### config.mk
export PLATFORM = asap7
export DESIGN_NAME = tstate_seq_flat
export DESIGN_NICKNAME = d
export VERILOG_FILES = /design/src/rtl/tstate_seq_if.sv /design/src/rtl/tstate_seq.sv /design/src/flat_wrapper.sv
export SDC_FILE = /design/constraint.sdc
export NUM_CORES = 1
export LEC_CHECK = 0
export ABC_CLOCK_PERIOD_IN_PS = 700
export BUFFER_PORTS_ARGS = -buffer_cell BUFx2_ASAP7_75t_R
export CAP_MARGIN = 20
export CORE_MARGIN = 0.75
export CORE_UTILIZATION = 45
export CORNER = TC
export CTS_BUF_LIST = BUFx4_ASAP7_75t_R
export CTS_CLUSTER_DIAMETER = 10
export DETAILED_ROUTE_END_ITERATION = 12
export GPL_TIMING_DRIVEN = 0
export PLACE_DENSITY = 0.69
export SLEW_MARGIN = 10
export SYNTH_ARGS = -nofsm -noshare
export SYNTH_HDL_FRONTEND = slang
export SYNTH_SLANG_ARGS = --single-unit
### constraint.sdc
# times in ps, capacitances in fF
create_clock -name clock -period 700 [get_ports clock]
set_clock_uncertainty 20 [all_clocks]
set_input_delay 140 -clock clock [delete_from_list [all_inputs] [get_ports clock]]
set_output_delay 140 -clock clock [all_outputs]
set_load 5 [all_outputs]
### src/rtl/tstate_seq_if.sv
`default_nettype none
// ============================================================================
//  Module   : tstate_seq_if
//  Brief    : Decoder/bus-side signal bundle of the T-state sequencer.
//             The slave modport is the sequencer. The master modport is the
//             decoder and bus-interface side that drives it.
//  Revision : 1.0 - initial release
// ============================================================================
interface tstate_seq_if #(
    parameter int WCW = 4
);
    // decoder / bus inputs to the sequencer
    logic           ready;
    logic           bus_idle;
    logic           hold;
    logic           halt_req;
    logic           wake;
    logic [2:0]     cyc_len;
    logic           last_mc;
    // sequencer outputs
    logic [3:0]     tstate;
    logic           ale;
    logic           mc_done;
    logic           hlda;
    logic           in_wait;
    logic           halted;
    logic           wait_timeout;
    logic [WCW-1:0] wait_cnt;
    logic [2:0]     mc_index;

    modport slave (
        input  ready, bus_idle, hold, halt_req, wake, cyc_len, last_mc,
        output tstate, ale, mc_done, hlda, in_wait, halted, wait_timeout,
               wait_cnt, mc_index
    );

    modport master (
        output ready, bus_idle, hold, halt_req, wake, cyc_len, last_mc,
        input  tstate, ale, mc_done, hlda, in_wait, halted, wait_timeout,
               wait_cnt, mc_index
    );
endinterface
`default_nettype wire

### src/rtl/tstate_seq.sv
`default_nettype none
// ============================================================================
//  Module   : tstate_seq
//  Brief    : 8085-style machine-cycle T-state sequencer. It supports
//             machine cycles of 3 to 6 T-states, counted auto-wait, a wait
//             timeout, a selectable HOLD acceptance mode, a return to HALT
//             after HOLD, and a machine-cycle index.
//  Revision : 1.0 - initial release
// ============================================================================
module tstate_seq #(
    parameter int AUTO_WAIT   = 0,
    parameter int WAIT_MAX    = 0,
    parameter int WCW         = 4,
    parameter int HOLD_ANY_MC = 0
) (
    input  wire           clock,
    input  wire           reset,
    tstate_seq_if.slave   bus
);

    // State codes double as the externally visible tstate value
    localparam logic [3:0] S_RESET = 4'd0;
    localparam logic [3:0] S_T1    = 4'd1;
    localparam logic [3:0] S_T2    = 4'd2;
    localparam logic [3:0] S_T3    = 4'd3;
    localparam logic [3:0] S_T4    = 4'd4;
    localparam logic [3:0] S_T5    = 4'd5;
    localparam logic [3:0] S_T6    = 4'd6;
    localparam logic [3:0] S_HOLD  = 4'd7;
    localparam logic [3:0] S_HALT  = 4'd9;
    localparam logic [3:0] S_TW    = 4'd10;

    localparam logic [WCW-1:0] c_auto_wait = AUTO_WAIT[WCW-1:0];
    localparam logic [WCW-1:0] c_wait_max  = WAIT_MAX[WCW-1:0];
    localparam logic [WCW-1:0] c_cnt_ones  = '1;
    localparam bit             c_hold_any  = (HOLD_ANY_MC != 0);
    localparam bit             c_has_tmo   = (WAIT_MAX != 0);

    logic [3:0]     r_state;
    logic [2:0]     r_len;
    logic [WCW-1:0] r_wait_cnt;
    logic [2:0]     r_mc_index;
    logic           r_halt_pend;

    logic [2:0]     w_len_in;
    logic           w_wait_need;
    logic           w_timeout;
    logic           w_final;
    logic           w_hold_ok;
    logic [WCW-1:0] w_cnt_inc;

    // Map the decoder's cycle length onto the supported range of 3..6
    always_comb begin
        w_len_in = bus.cyc_len;
        if (bus.cyc_len < 3'd3)
            w_len_in = 3'd3;
        else if (bus.cyc_len == 3'd7)
            w_len_in = 3'd6;
    end

    // A wait is needed while the bus is not ready or auto-wait states remain.
    // The wait counter saturates instead of wrapping.
    assign w_wait_need = !bus.ready || (r_wait_cnt < c_auto_wait);
    assign w_cnt_inc   = (r_wait_cnt == c_cnt_ones) ? r_wait_cnt : r_wait_cnt + 1'b1;
    assign w_timeout   = c_has_tmo && (r_state == S_TW) && (r_wait_cnt == c_wait_max);
    assign w_hold_ok   = bus.hold && (c_hold_any || bus.last_mc);

    // The current T-state is the last one when it matches the captured length
    assign w_final = ((r_state == S_T3) && (r_len == 3'd3)) ||
                     ((r_state == S_T4) && (r_len == 3'd4)) ||
                     ((r_state == S_T5) && (r_len == 3'd5)) ||
                      (r_state == S_T6);

    // Sequencer state, cycle length, wait counter, machine-cycle index and halt-return flag
    always_ff @(posedge clock) begin
        if (reset) begin
            r_state     <= S_RESET;
            r_len       <= 3'd4;
            r_wait_cnt  <= '0;
            r_mc_index  <= 3'd0;
            r_halt_pend <= 1'b0;
        end else begin
            case (r_state)
                S_RESET: r_state <= S_T1;
                S_T1: begin
                    r_wait_cnt <= '0;
                    if (bus.halt_req) begin
                        r_state    <= S_HALT;
                        r_mc_index <= 3'd0;
                    end else begin
                        r_state <= S_T2;
                        r_len   <= w_len_in;
                    end
                end
                S_T2: begin
                    if (!bus.bus_idle && w_wait_need) begin
                        r_state    <= S_TW;
                        r_wait_cnt <= w_cnt_inc;
                    end else begin
                        r_state <= S_T3;
                    end
                end
                S_TW: begin
                    if (w_timeout) begin
                        r_state <= S_T3;
                    end else if (w_wait_need) begin
                        r_wait_cnt <= w_cnt_inc;
                    end else begin
                        r_state <= S_T3;
                    end
                end
                S_T3, S_T4, S_T5, S_T6: begin
                    if (w_final) begin
                        if (bus.last_mc)
                            r_mc_index <= 3'd0;
                        else if (r_mc_index != 3'd7)
                            r_mc_index <= r_mc_index + 3'd1;
                        r_state <= w_hold_ok ? S_HOLD : S_T1;
                    end else begin
                        r_state <= r_state + 4'd1;
                    end
                end
                S_HOLD: begin
                    if (!bus.hold) begin
                        r_state     <= r_halt_pend ? S_HALT : S_T1;
                        r_halt_pend <= 1'b0;
                    end
                end
                S_HALT: begin
                    if (bus.hold) begin
                        r_state     <= S_HOLD;
                        r_halt_pend <= 1'b1;
                    end else if (bus.wake) begin
                        r_state <= S_T1;
                    end
                end
                default: r_state <= S_RESET;
            endcase
        end
    end

    assign bus.tstate       = r_state;
    assign bus.ale          = (r_state == S_T1);
    assign bus.mc_done      = w_final;
    assign bus.hlda         = (r_state == S_HOLD);
    assign bus.in_wait      = (r_state == S_TW);
    assign bus.halted       = (r_state == S_HALT);
    assign bus.wait_timeout = w_timeout;
    assign bus.wait_cnt     = r_wait_cnt;
    assign bus.mc_index     = r_mc_index;

endmodule
`default_nettype wire

### src/flat_wrapper.sv
// flat-port wrapper written by rule: the top's interface ports become plain ports
module tstate_seq_flat 
#(
    parameter int AUTO_WAIT   = 0,
    parameter int WAIT_MAX    = 0,
    parameter int WCW         = 4,
    parameter int HOLD_ANY_MC = 0
)
  (clock, reset, bus_ready, bus_bus_idle, bus_hold, bus_halt_req, bus_wake, bus_cyc_len, bus_last_mc, bus_tstate, bus_ale, bus_mc_done, bus_hlda, bus_in_wait, bus_halted, bus_wait_timeout, bus_wait_cnt, bus_mc_index);
  tstate_seq_if #(.WCW(WCW)) bus_i ();
  input  wire clock;
  input  wire reset;
  input wire logic [$bits(bus_i.ready)-1:0] bus_ready;
  input wire logic [$bits(bus_i.bus_idle)-1:0] bus_bus_idle;
  input wire logic [$bits(bus_i.hold)-1:0] bus_hold;
  input wire logic [$bits(bus_i.halt_req)-1:0] bus_halt_req;
  input wire logic [$bits(bus_i.wake)-1:0] bus_wake;
  input wire logic [$bits(bus_i.cyc_len)-1:0] bus_cyc_len;
  input wire logic [$bits(bus_i.last_mc)-1:0] bus_last_mc;
  output wire logic [$bits(bus_i.tstate)-1:0] bus_tstate;
  output wire logic [$bits(bus_i.ale)-1:0] bus_ale;
  output wire logic [$bits(bus_i.mc_done)-1:0] bus_mc_done;
  output wire logic [$bits(bus_i.hlda)-1:0] bus_hlda;
  output wire logic [$bits(bus_i.in_wait)-1:0] bus_in_wait;
  output wire logic [$bits(bus_i.halted)-1:0] bus_halted;
  output wire logic [$bits(bus_i.wait_timeout)-1:0] bus_wait_timeout;
  output wire logic [$bits(bus_i.wait_cnt)-1:0] bus_wait_cnt;
  output wire logic [$bits(bus_i.mc_index)-1:0] bus_mc_index;
  assign bus_i.ready = bus_ready;
  assign bus_i.bus_idle = bus_bus_idle;
  assign bus_i.hold = bus_hold;
  assign bus_i.halt_req = bus_halt_req;
  assign bus_i.wake = bus_wake;
  assign bus_i.cyc_len = bus_cyc_len;
  assign bus_i.last_mc = bus_last_mc;
  assign bus_tstate = bus_i.tstate;
  assign bus_ale = bus_i.ale;
  assign bus_mc_done = bus_i.mc_done;
  assign bus_hlda = bus_i.hlda;
  assign bus_in_wait = bus_i.in_wait;
  assign bus_halted = bus_i.halted;
  assign bus_wait_timeout = bus_i.wait_timeout;
  assign bus_wait_cnt = bus_i.wait_cnt;
  assign bus_mc_index = bus_i.mc_index;
  tstate_seq #(.AUTO_WAIT(AUTO_WAIT), .WAIT_MAX(WAIT_MAX), .WCW(WCW), .HOLD_ANY_MC(HOLD_ANY_MC)) u_core (.clock(clock), .reset(reset), .bus(bus_i));
endmodule
# Yosys cells after proc, flatten, opt, wreduce, memory -nomap -nowiden
# Cells that the tools add are included.
[word_totals]
regBits = 15
latchBits = 0
mem_bits_rw = 0
rom_bits = 0
in_bits = 11
wordCells = 78
memories = 0
[op_classes]
addsub = 3
n_mul = 0
div = 0
n_lt_le_gt_ge = 1
eq_ne = 24
n_shift = 0
n_mux = 24
bitwise_logic = 1
n_reduce_logical = 20
[op_table]
columns = ["operator", "n"]
rows = [
  ["$mux 4", 11],
  ["$pmux 4 s7", 1],
  ["$mux 3", 7],
  ["$eq 4x3->1 const B", 4],
  ["$eq 4x4->1 const B", 3],
  ["$ne 2x2->1 const B", 6],
  ["$pmux 4 s3", 1],
  ["$eq 3x3->1 const B", 3],
  ["$reduce_and 3->1", 3],
  ["$add 4x1->4 const B", 2],
  ["$eq 4x2->1 const B", 2],
  ["$ne 3x3->1 const B", 2],
  ["$pmux 3 s2", 1],
  ["$logic_and 1x1->1", 5],
  ["$eq 4x1->1 const B", 1],
  ["$logic_not 4->1", 1],
  ["$reduce_and 4->1", 1],
  ["$reduce_bool 2->1", 2],
  ["$reduce_or 4->1", 1],
  ["$add 3x1->3 const B", 1],
  ["$eq 3x2->1 const B", 1],
  ["$logic_or 1x1->1", 3],
  ["$lt 3x2->1 const B", 1],
  ["$ne 3x2->1 const B", 1],
  ["7 further kinds", 9],
]

# Longest topological paths before layout
# Gate-level depths: netlist of the first run.
[logic_depth]
word_depth = 7
ltp_mapped = 8

# Worst setup path after synthesis of the first run
# No wires, ideal clock.
[synth_path]
kind = "register to output"
startpoint = "register u_core.r_state[1] (netlist: u_core.bus.tstate[1])"
endpoint = "output port bus_mc_done"
arrival_time_ps = 192.0
required_ps = 540.0
slack_ps = 348.0
path_stages_with_launch = 7
n_path_buf = 1
path_cell_list = "DFFHQNx1 -> BUFx3 -> NOR3x1 -> AND4x1 -> AO21x2 -> NOR2x2 -> INVx2"
[synth_via]
elab_chain_cells = 5
word_cells_on_any_way = 10
classes_between = "eq/ne: 4; reduce/logical: 6"
[synth_lines]
columns = ["element", "line_no", "text"]
rows = [
  ["start, declared", "tstate_seq.sv:39", "logic [3:0] r_state;"],
  ["start signal, assigned", "tstate_seq.sv:118", "r_state <= w_hold_ok ? S_HOLD : S_T1;"],
  ["start signal, assigned", "tstate_seq.sv:120", "r_state <= r_state + 4'd1;"],
  ["start signal, assigned", "tstate_seq.sv:125", "r_state <= r_halt_pend ? S_HALT : S_T1;"],
  ["$eq 4x2->1 or $eq 4x3->1 (tied branches)", "tstate_seq.sv:69, tstate_seq.sv:70", ""],
  ["$logic_and 1x1->1 (on tied branches)", "tstate_seq.sv:69, tstate_seq.sv:70", ""],
  ["$logic_or 1x1->1", "tstate_seq.sv:69", "assign w_final = ((r_state == S_T3) && (r_len == 3'd3)) ||"],
  ["$logic_or 1x1->1", "tstate_seq.sv:70", "((r_state == S_T4) && (r_len == 3'd4)) ||"],
  ["$logic_or 1x1->1 (*)", "tstate_seq.sv:71", "((r_state == S_T5) && (r_len == 3'd5)) ||"],
  ["end, declared", "flat_wrapper.sv:22", "output wire logic [$bits(bus_i.mc_done)-1:0] bus_mc_done;"],
]
# Mark *: on every way between the ends. The rest lies on a longest branch, timed or not.

# Worst setup path in the final report of the first run
# Ends and elaborated chain as after synthesis.

==> results of run 1 <==
==> how the worst max path moves through the flow <==
stage | start | end | slack (ps)
3_5_place_dp | u_core.bus.tstate[1] | bus_mc_done | 322
4_1_cts | u_core.bus.tstate[1] | bus_mc_done | 263
3_3_place_gp | u_core.bus.tstate[1] | bus_mc_done | 322
2_1_floorplan | u_core.bus.tstate[1] | bus_mc_done | 348
5_1_grt | u_core.bus.tstate[1] | bus_mc_done | 251
6_report | u_core.bus.tstate[1] | bus_mc_done | 264
==> registers in the layout (all words and copies together) (netlist names) <==
signal	cells
u_core.r_halt_pend	1
u_core.bus.wait_cnt	4
u_core.bus.mc_index	3
u_core.bus.tstate	4
u_core.r_len	3
==> placed cells by master, fill, tap and decap left out, types with 2 or more instances in the layout <==
cell type	n
BUFx2	28
INVx1	20
DFFHQNx1	15
OR3x1	10
OA21x2	10
AND3x1	8
AND2x2	8
NOR2x1	7
BUFx6f	5
INVx2	5
AND4x1	5
AOI21x1	5
NAND2x1	5
OR2x2	4
OA211x2	4
AO32x1	4
OAI21x1	3
AO21x1	3
BUFx4	3
XOR2x2	2
AO21x2	2
AO221x1	2
OR4x1	2
AOI211x1	2
==> stage by stage <==
stage | cell area, um^2 | cells
6_report | 19.4 | 212
3_3_place_gp | 19.1 | 208
4_1_cts | 19.4 | 212
5_1_grt | 19.4 | 212
2_1_floorplan | 16.0 | 141
3_5_place_dp | 19.1 | 208
==> final cells by class <==
cell class                      instances  share of cell area [%]
Buffer                                  9                    5.32
Clock buffer                            3                    1.57
Tie cell                                1                   0.225
Inverter                               25                    6.15
Sequential cell                        15                    22.5
Tap cell                               42                    6.30
Multi-Input combinational cell         91                    48.3
Timing Repair Buffer                   25                    9.37
Clock inverter                          1                   0.300
==> power by group <==
| group | leakage, nW | internal (mW) | switching, mW | total [mW] |
|---|---|---|---|---|
| registers | 3.31 | 0.0337 | 0.00355 | 0.0373 |
| logic | 15.3 | 0.0420 | 0.0499 | 0.0919 |
| clock network | 0.409 | 0.00813 | 0.00901 | 0.0171 |
| total | 19.0 | 0.0838 | 0.0625 | 0.146 |
==> metal layers <==
metal	vias to the layer above	wire (um)	GRT usage, %	part of all wire [%]
M3	66	153	14.9	49
M4	21	22	2.21	7.0
M5	0	10	1.79	3.2
M1	535	-	-	-
M2	666	128	16.1	41
M6	0	0	0	0
M7	-	0	0	0
==> logic make-up after synthesis <==
kind of cell | count (synthesis)
buffers and inverters | 34
AOI/OAI and AO/OA | 35
DFF | 15
and+or+nand+nor | 54
other | 1
xor gates and xnor gates | 2
==> critical path, stage by stage, from the launching register on <==
cell and delay (ps):
DFFHQNx1 59, BUFx3 33, NOR3x1 16, AND4x1 32
AO21x2 26, NOR2x2 19, INVx2 11, BUFx2 27
==> impl_metrics.tcl, run 1 <==
set metrics [dict create \
    crit_type "reg2out" \
    yosysMostFrequentCell "INVx1" \
    routabilityCongestion 0.492 \
    worstPathArrival_ps 276 \
    ys_seq_elements 15 \
    die_x_um 7.47 \
    tritoncts "built" \
    cp_data_required_time_ps 540 \
    yosys.area_share.simple_pct 31.6 \
    power.total_mw 0.146 \
    yosysTopAreaCell "DFFHQNx1" \
    synth_area_um2 16.0 \
    cts_hold_buf 0 \
    area_growth_pct 21.3 \
    r2r_slack_ps 406 \
    synth_xor_area_share_pct 2.00 \
    nFillCells 199 \
    layout_setup_ws_ps 264 \
    clk_path_buf_depth 2 \
    wl_um 315 \
    rows 21 \
    grt_usage_pct 7.20 \
    hold_class "reg2reg" \
    finalSetupViolations 0 \
    synth_cell_types 31 \
    post-route-period-util_pct 62.3 \
    cts_max_level 1 \
    r2r_end "u_core.bus.wait_cnt[3]" \
    place.detailed.hpwl_um 254 \
    postCtsSetupBuffers 0 \
    grt_first_pass_wirelength_um 531 \
    syn-num-nets 152 \
    grt_overflow_total 0 \
    synth_seq_area_share_pct 27.3 \
    drtPass1Iterations 2 \
    slew_violations 0 \
    whs_path_depth 1 \
    synth_cells 141 \
    rsz0062_at_grt "false" \
    synth_fa_ha_area_share_pct 0 \
    floorplan.initialDensity_pct 47.6 \
    max-cap-violations 0 \
    hp-start "u_core.bus.wait_cnt[2]" \
    die_area_um2 55.8 \
    hold_ws_ps 43.4 \
    drc 0 \
    async_flop_share_pct 0 \
    yosys-top-cells-area "DFFHQNx1, OA21x2, INVx1" \
    tns_ps 0 \
    via_count 1288 \
    finalNetCount 182 \
    drt_iter0_markers 42 \
    power_density_nw_per_um2 7520 \
    synth_top_area_share_pct 27.3 \
    synth_compound_area_share_pct 24.9 \
    numCtsBuffers 3 \
    grt_max_degree 11 \
    holdPathEnd "u_core.bus.wait_cnt[2]" \
    grt_pass1_vias 1249 \
    max_slew_margin_pct 76.8 \
    clk_latency_ps 51 \
    coreArea_um2 33.7 \
    crit_fanout 10 \
    irDropWorstVdd_mv 2.20 \
    port_buffers 25 \
    die_h_um 7.47 \
    regArea_um2 4.37 \
    fmax_mhz 2290 \
    drive_gt1_share_pct 44.7 \
    r2r_cells 8 \
    hold_violations 0 \
    ios 28 \
    start_kind "register" \
    avgSynthCellArea_um2 0.114 \
    synth_ff_type "DFFHQNx1" \
    yosys_warnings 1 \
    root_buffer "BUFx4" \
    synth_commonest_cells "INVx1, DFFHQNx1, OA21x2, OR3x1" \
    end_kind "output port" \
    p_leak_nw 19.0 \
    wl_per_cell_um 1.49 \
    multi_input_area_um2 9.39 \
    path_clk_slew_ps 21 \
    ant_nets 0 \
    synth_comb_area_leader "simple AND/OR/NAND/NOR gates" \
    cts_resized 0 \
    worstMarginPinSlew_ps 74.3 \
    reg2reg_from "u_core.bus.tstate[3]" \
    finalCriticalPeriod_ps 436 \
    final_core_util_pct 57.7 \
    place_ws_ps 322 \
    n_antenna_cell 0 \
    cts_sinks 15 \
    viasPerCell 6.08 \
    status "completed" \
]
Note: power is estimated with default switching activity, not from simulation.
==> run 2: changes to the inputs <==
--- a/config.mk
+++ b/config.mk
@@ -5,7 +5,7 @@
 export SDC_FILE = /design/constraint.sdc
 export NUM_CORES = 1
 export LEC_CHECK = 0
-export ABC_CLOCK_PERIOD_IN_PS = 700
+export ABC_CLOCK_PERIOD_IN_PS = 390
 export BUFFER_PORTS_ARGS = -buffer_cell BUFx2_ASAP7_75t_R
 export CAP_MARGIN = 20
 export CORE_MARGIN = 0.75
@@ -15,7 +15,7 @@
 export CTS_CLUSTER_DIAMETER = 10
 export DETAILED_ROUTE_END_ITERATION = 12
 export GPL_TIMING_DRIVEN = 0
-export PLACE_DENSITY = 0.69
+export PLACE_DENSITY = 0.72
 export SLEW_MARGIN = 10
 export SYNTH_ARGS = -nofsm -noshare
 export SYNTH_HDL_FRONTEND = slang
==> constraint.sdc (replaced) <==
# times in ps, capacitances in fF
create_clock -name clock -period 390 [get_ports clock]
set_clock_uncertainty 20 [all_clocks]
set_input_delay 78 -clock clock [delete_from_list [all_inputs] [get_ports clock]]
set_output_delay 78 -clock clock [all_outputs]
set_load 5 [all_outputs]
==> run 2 against run 1 <==
Cell count is the same; sequential share of layout area is essentially flat; sequential power grew 80%; first-iteration DRC count shrank 50%; register-to-register slack lost 310 ps; critical endpoint unchanged; routed wire length shrank 3.2%; highest routed layer unchanged; largest cell class unchanged; largest power group unchanged; count of clock-buffer cells in the layout is the same.
==> impl_metrics.tcl, run 2 (synthesis gave the netlist of run 1 again) <==
set metrics [dict create \
    status "completed" \
    numCtsBuffers 3 \
    die_area_um2 55.8 \
    rsz0062_at_grt "false" \
    fmax_mhz 2640 \
    worstMarginPinSlew_ps 70.9 \
    viasPerCell 6.18 \
    cts_max_level 1 \
    area_growth_pct 21.5 \
    max_slew_margin_pct 77.8 \
    grt_first_pass_wirelength_um 522 \
    layout_setup_ws_ps 11.9 \
    critPathSlowestCell "DFFHQNx1" \
    critical_path.cell_chain "BUFx3, NOR3x1, AND4x1, AO21x2, NOR2x2, INVx2, BUFx2" \
    drt_iter0_markers 21 \
    r2r_end "u_core.bus.wait_cnt[3]" \
    drtPass1Iterations 3 \
    path_clk_slew_ps 22 \
    cp.depth 7 \
    grt_overflow_total 0 \
    place_ws_ps 71.3 \
    crit_type "reg2out" \
    wl_per_cell_um 1.44 \
    cts_hold_buf 0 \
    floorplan.initialDensity_pct 47.6 \
    cts_resized 0 \
    irDropWorstVdd_mv 4.24 \
    die_x_um 7.47 \
    grt_max_degree 11 \
    finalSetupViolations 0 \
    power_density_nw_per_um2 13600 \
    post_dp_cell_area_um2 19.1 \
    post-route-period-util_pct 96.9 \
    n_antenna_cell 0 \
    tns_ps 0 \
    start_kind "register" \
    rows 21 \
    final_core_util_pct 57.8 \
    r2r_slack_ps 96 \
    tritoncts "built" \
    wl_um 305 \
    ios 28 \
    finalCriticalPeriod_ps 378 \
    port_buffers 25 \
    max_stage_delay_ps 60 \
    whs_path_depth 2 \
    reg2reg_from "u_core.bus.tstate[3]" \
    place.detailed.hpwl_um 251 \
    final_cell_mix "BUFx2, INVx1, DFFHQNx1" \
    p_leak_nw 19.1 \
    ant_nets 0 \
    final_common_cell "BUFx2" \
    grt_pass1_vias 1267 \
    routabilityCongestion 0.499 \
    crit_fanout 10 \
    cp_data_required_time_ps 292 \
    worstPathArrival_ps 280 \
    hold_class "in2reg" \
    die_h_um 7.47 \
    via_count 1310 \
    stdcell_area_um2 19.5 \
    drive_gt1_share_pct 44.7 \
    postCtsSetupBuffers 0 \
    finalNetCount 182 \
    coreArea_um2 33.7 \
    crit_buf_inv 3 \
    nFillCells 185 \
    hp-start "reset" \
    cts_sinks 15 \
    max-cap-violations 0 \
    r2r_cells 8 \
    holdPathEnd "u_core.bus.wait_cnt[1]" \
    grt_usage_pct 7.08 \
    hold_violations 0 \
    end_kind "output port" \
    slew_violations 0 \
    clk_path_buf_depth 2 \
    cpLargestDelayFamily "buffers and inverters" \
    clk_latency_ps 51 \
    drc 0 \
    root_buffer "BUFx4" \
]
[run 2: power breakdown]
group	internal [mW]	switching, mW	total (mW)
logic	0.0753	0.0898	0.165
clock network	0.0152	0.0171	0.0322
registers	0.0605	0.00656	0.0670
[run 2: stage by stage]
stage,hold WS (ps),cells,power (mW)
floorplan,40.1,141,0.210
CTS,27.7,212,0.266
global placement,42.4,208,0.232
detailed placement,44.3,208,0.234
global route,26.9,212,0.275
finish,26.6,212,0.264
[run 2: cell type report]
class / count / area [um^2] / area share, %
buffer: 9 / 1.04 / 5.31
clock buffer: 3 / 0.306 / 1.57
clock inverter: 1 / 0.0875 / 0.449
inverter: 25 / 1.20 / 6.14
multi-input combinational: 91 / 9.39 / 48.2
sequential: 15 / 4.37 / 22.5
tap: 42 / 1.22 / 6.29
tie: 1 / 0.0437 / 0.225
timing repair buffer: 25 / 1.82 / 9.36
[run 2: worst max path at each step]
stage                                   to                  from  slack (ps)
finish                         bus_mc_done  u_core.bus.tstate[1]          12
CTS                            bus_mc_done  u_core.bus.tstate[1]          12
detailed placement             bus_mc_done  u_core.bus.tstate[1]          71
floorplan           u_core.bus.wait_cnt[3]  u_core.bus.tstate[3]         100
global placement               bus_mc_done  u_core.bus.tstate[1]          74
global route                   bus_mc_done  u_core.bus.tstate[1]           2
[run 2: routing by layer]
layer  track usage (%)  routed length (um)  vias up
M3                14.6                 151       84
M7                   0                   0        -
M1                   -                   -      535
M4                2.14                  23       21
M2                15.1                 114      670
M5                2.72                  15        0
M6                   0                   0        0
==> run 3: changes to the inputs <==
--- a/config.mk
+++ b/config.mk
@@ -6,16 +6,16 @@
 export NUM_CORES = 1
 export LEC_CHECK = 0
 export ABC_CLOCK_PERIOD_IN_PS = 390
-export BUFFER_PORTS_ARGS = -buffer_cell BUFx2_ASAP7_75t_R
 export CAP_MARGIN = 20
+export CORE_ASPECT_RATIO = 0.7
 export CORE_MARGIN = 0.75
 export CORE_UTILIZATION = 45
 export CORNER = TC
 export CTS_BUF_LIST = BUFx4_ASAP7_75t_R
 export CTS_CLUSTER_DIAMETER = 10
 export DETAILED_ROUTE_END_ITERATION = 12
+export DONT_BUFFER_PORTS = 1
 export GPL_TIMING_DRIVEN = 0
-export PLACE_DENSITY = 0.72
 export SLEW_MARGIN = 10
 export SYNTH_ARGS = -nofsm -noshare
 export SYNTH_HDL_FRONTEND = slang
==> run 3 against run 2 <==
Global-route usage barely moved; largest power group unchanged; critical endpoint unchanged; highest routed layer unchanged; count of clock-buffer cells in the layout rose by 1; critical path type unchanged; largest cell class unchanged; critical path depth fell by 1.
==> impl_metrics.tcl, run 3 (synthesis gave the netlist of run 1 again) <==
set metrics [dict create \
    end_kind "output port" \
    ant_nets 0 \
    worstMarginPinSlew_ps 70.8 \
    n_antenna_cell 0 \
    numCtsBuffers 3 \
    drt_iter0_markers 4 \
    finalSetupViolations 0 \
    crit_type "reg2out" \
    finalCriticalPeriod_ps 359 \
    tritoncts "built" \
    grt_pass1_vias 1132 \
    cts_hold_buf 0 \
    clk_latency_ps 51 \
    routabilityCongestion 0.519 \
    rsz0062_at_grt "false" \
    place.detailed.hpwl_um 241 \
    fmax_mhz 2790 \
    final_core_util_pct 50.5 \
    tns_ps 0 \
    coreArea_um2 34.6 \
    floorplan.initialDensity_pct 46.3 \
    status "completed" \
    hold_class "in2reg" \
    via_count 1210 \
    irDropWorstVdd_mv 3.57 \
    hold_ws_ps 12.7 \
    cp_data_required_time_ps 292 \
    port_buffers 0 \
    cts_max_level 1 \
    grt_overflow_total 0 \
    post-route-period-util_pct 92.1 \
    worstPathArrival_ps 261 \
    slew_violations 0 \
    power_density_nw_per_um2 14500 \
    final_cell_mix "INVx1, DFFHQNx1, OR3x1, OA21x2" \
    drc 0 \
    p_leak_nw 16.5 \
    die_x_um 8.64 \
    start_kind "register" \
    drive_gt1_share_pct 35.2 \
    hold_violations 0 \
    place_ws_ps 87.8 \
    crit_fanout 7 \
    cts_resized 0 \
    post_layout_nonfiller_instances 181 \
    final_common_cell "INVx1" \
    wl_um 306 \
    path_clk_slew_ps 19 \
    post_dp_cell_area_um2 17.1 \
    dp.cells 177 \
    finalNetCount 157 \
    wl_per_cell_um 1.69 \
    postCtsSetupBuffers 0 \
    stdcell_area_um2 17.5 \
    layout_setup_ws_ps 31.0 \
    grt_max_degree 11 \
    r2r_slack_ps 89 \
    grt_usage_pct 7.07 \
    root_buffer "BUFx4" \
    die_area_um2 56.1 \
    ios 28 \
    die_h_um 6.50 \
    clk_path_buf_depth 2 \
    drtPass1Iterations 2 \
    cts_sinks 15 \
    viasPerCell 6.69 \
    power.total_mw 0.254 \
    area_growth_pct 9.09 \
    max-cap-violations 0 \
    grt_first_pass_wirelength_um 496 \
    max_slew_margin_pct 77.9 \
    rows 18 \
]
[run 3: layout make-up]
cell class	count	area (um^2)
well taps	36	1.05
clock buffers	4	0.408
inverters	25	1.20
tie cells	1	0.0437
plain buffers	9	1.04
multi-input cells	91	9.39
fillers	197	17.1
flip-flops and latches	15	4.37
[run 3: worst max-delay path: stages, from the launching register on]
cell and delay [ps]:
DFFHQNx1 54, BUFx6f 25, INVx2 23, AND4x1 34
AO21x2 30, NOR2x2 19, INVx2 22
[run 3: path summary, 6_finish.rpt]
| check | start | to | depth (start not counted) |
|---|---|---|---|
| max reg2reg | u_core.bus.tstate[3] | u_core.bus.wait_cnt[3] | 8 |
| min reg2reg | u_core.bus.wait_cnt[2] | u_core.bus.wait_cnt[2] | 1 |
| min | bus_hold | u_core.bus.tstate[3] | 2 |
| max | u_core.bus.tstate[2] | bus_mc_done | 6 |
[run 3: where the power goes]
| part | switching [mW] | internal (mW) |
|---|---|---|
| Combinational | 0.0868 | 0.0671 |
| Sequential | 0.00628 | 0.0606 |
| Clock | 0.0148 | 0.0184 |
[run 3: metal layers]
| metal | global-route usage [%] | routed length (um) |
|---|---|---|
| M3 | 13.2 | 131 |
| M4 | 3.25 | 31 |
| M6 | 0 | 0 |
| M7 | 0 | 0 |
| M5 | 2.64 | 20 |
| M2 | 15.6 | 123 |
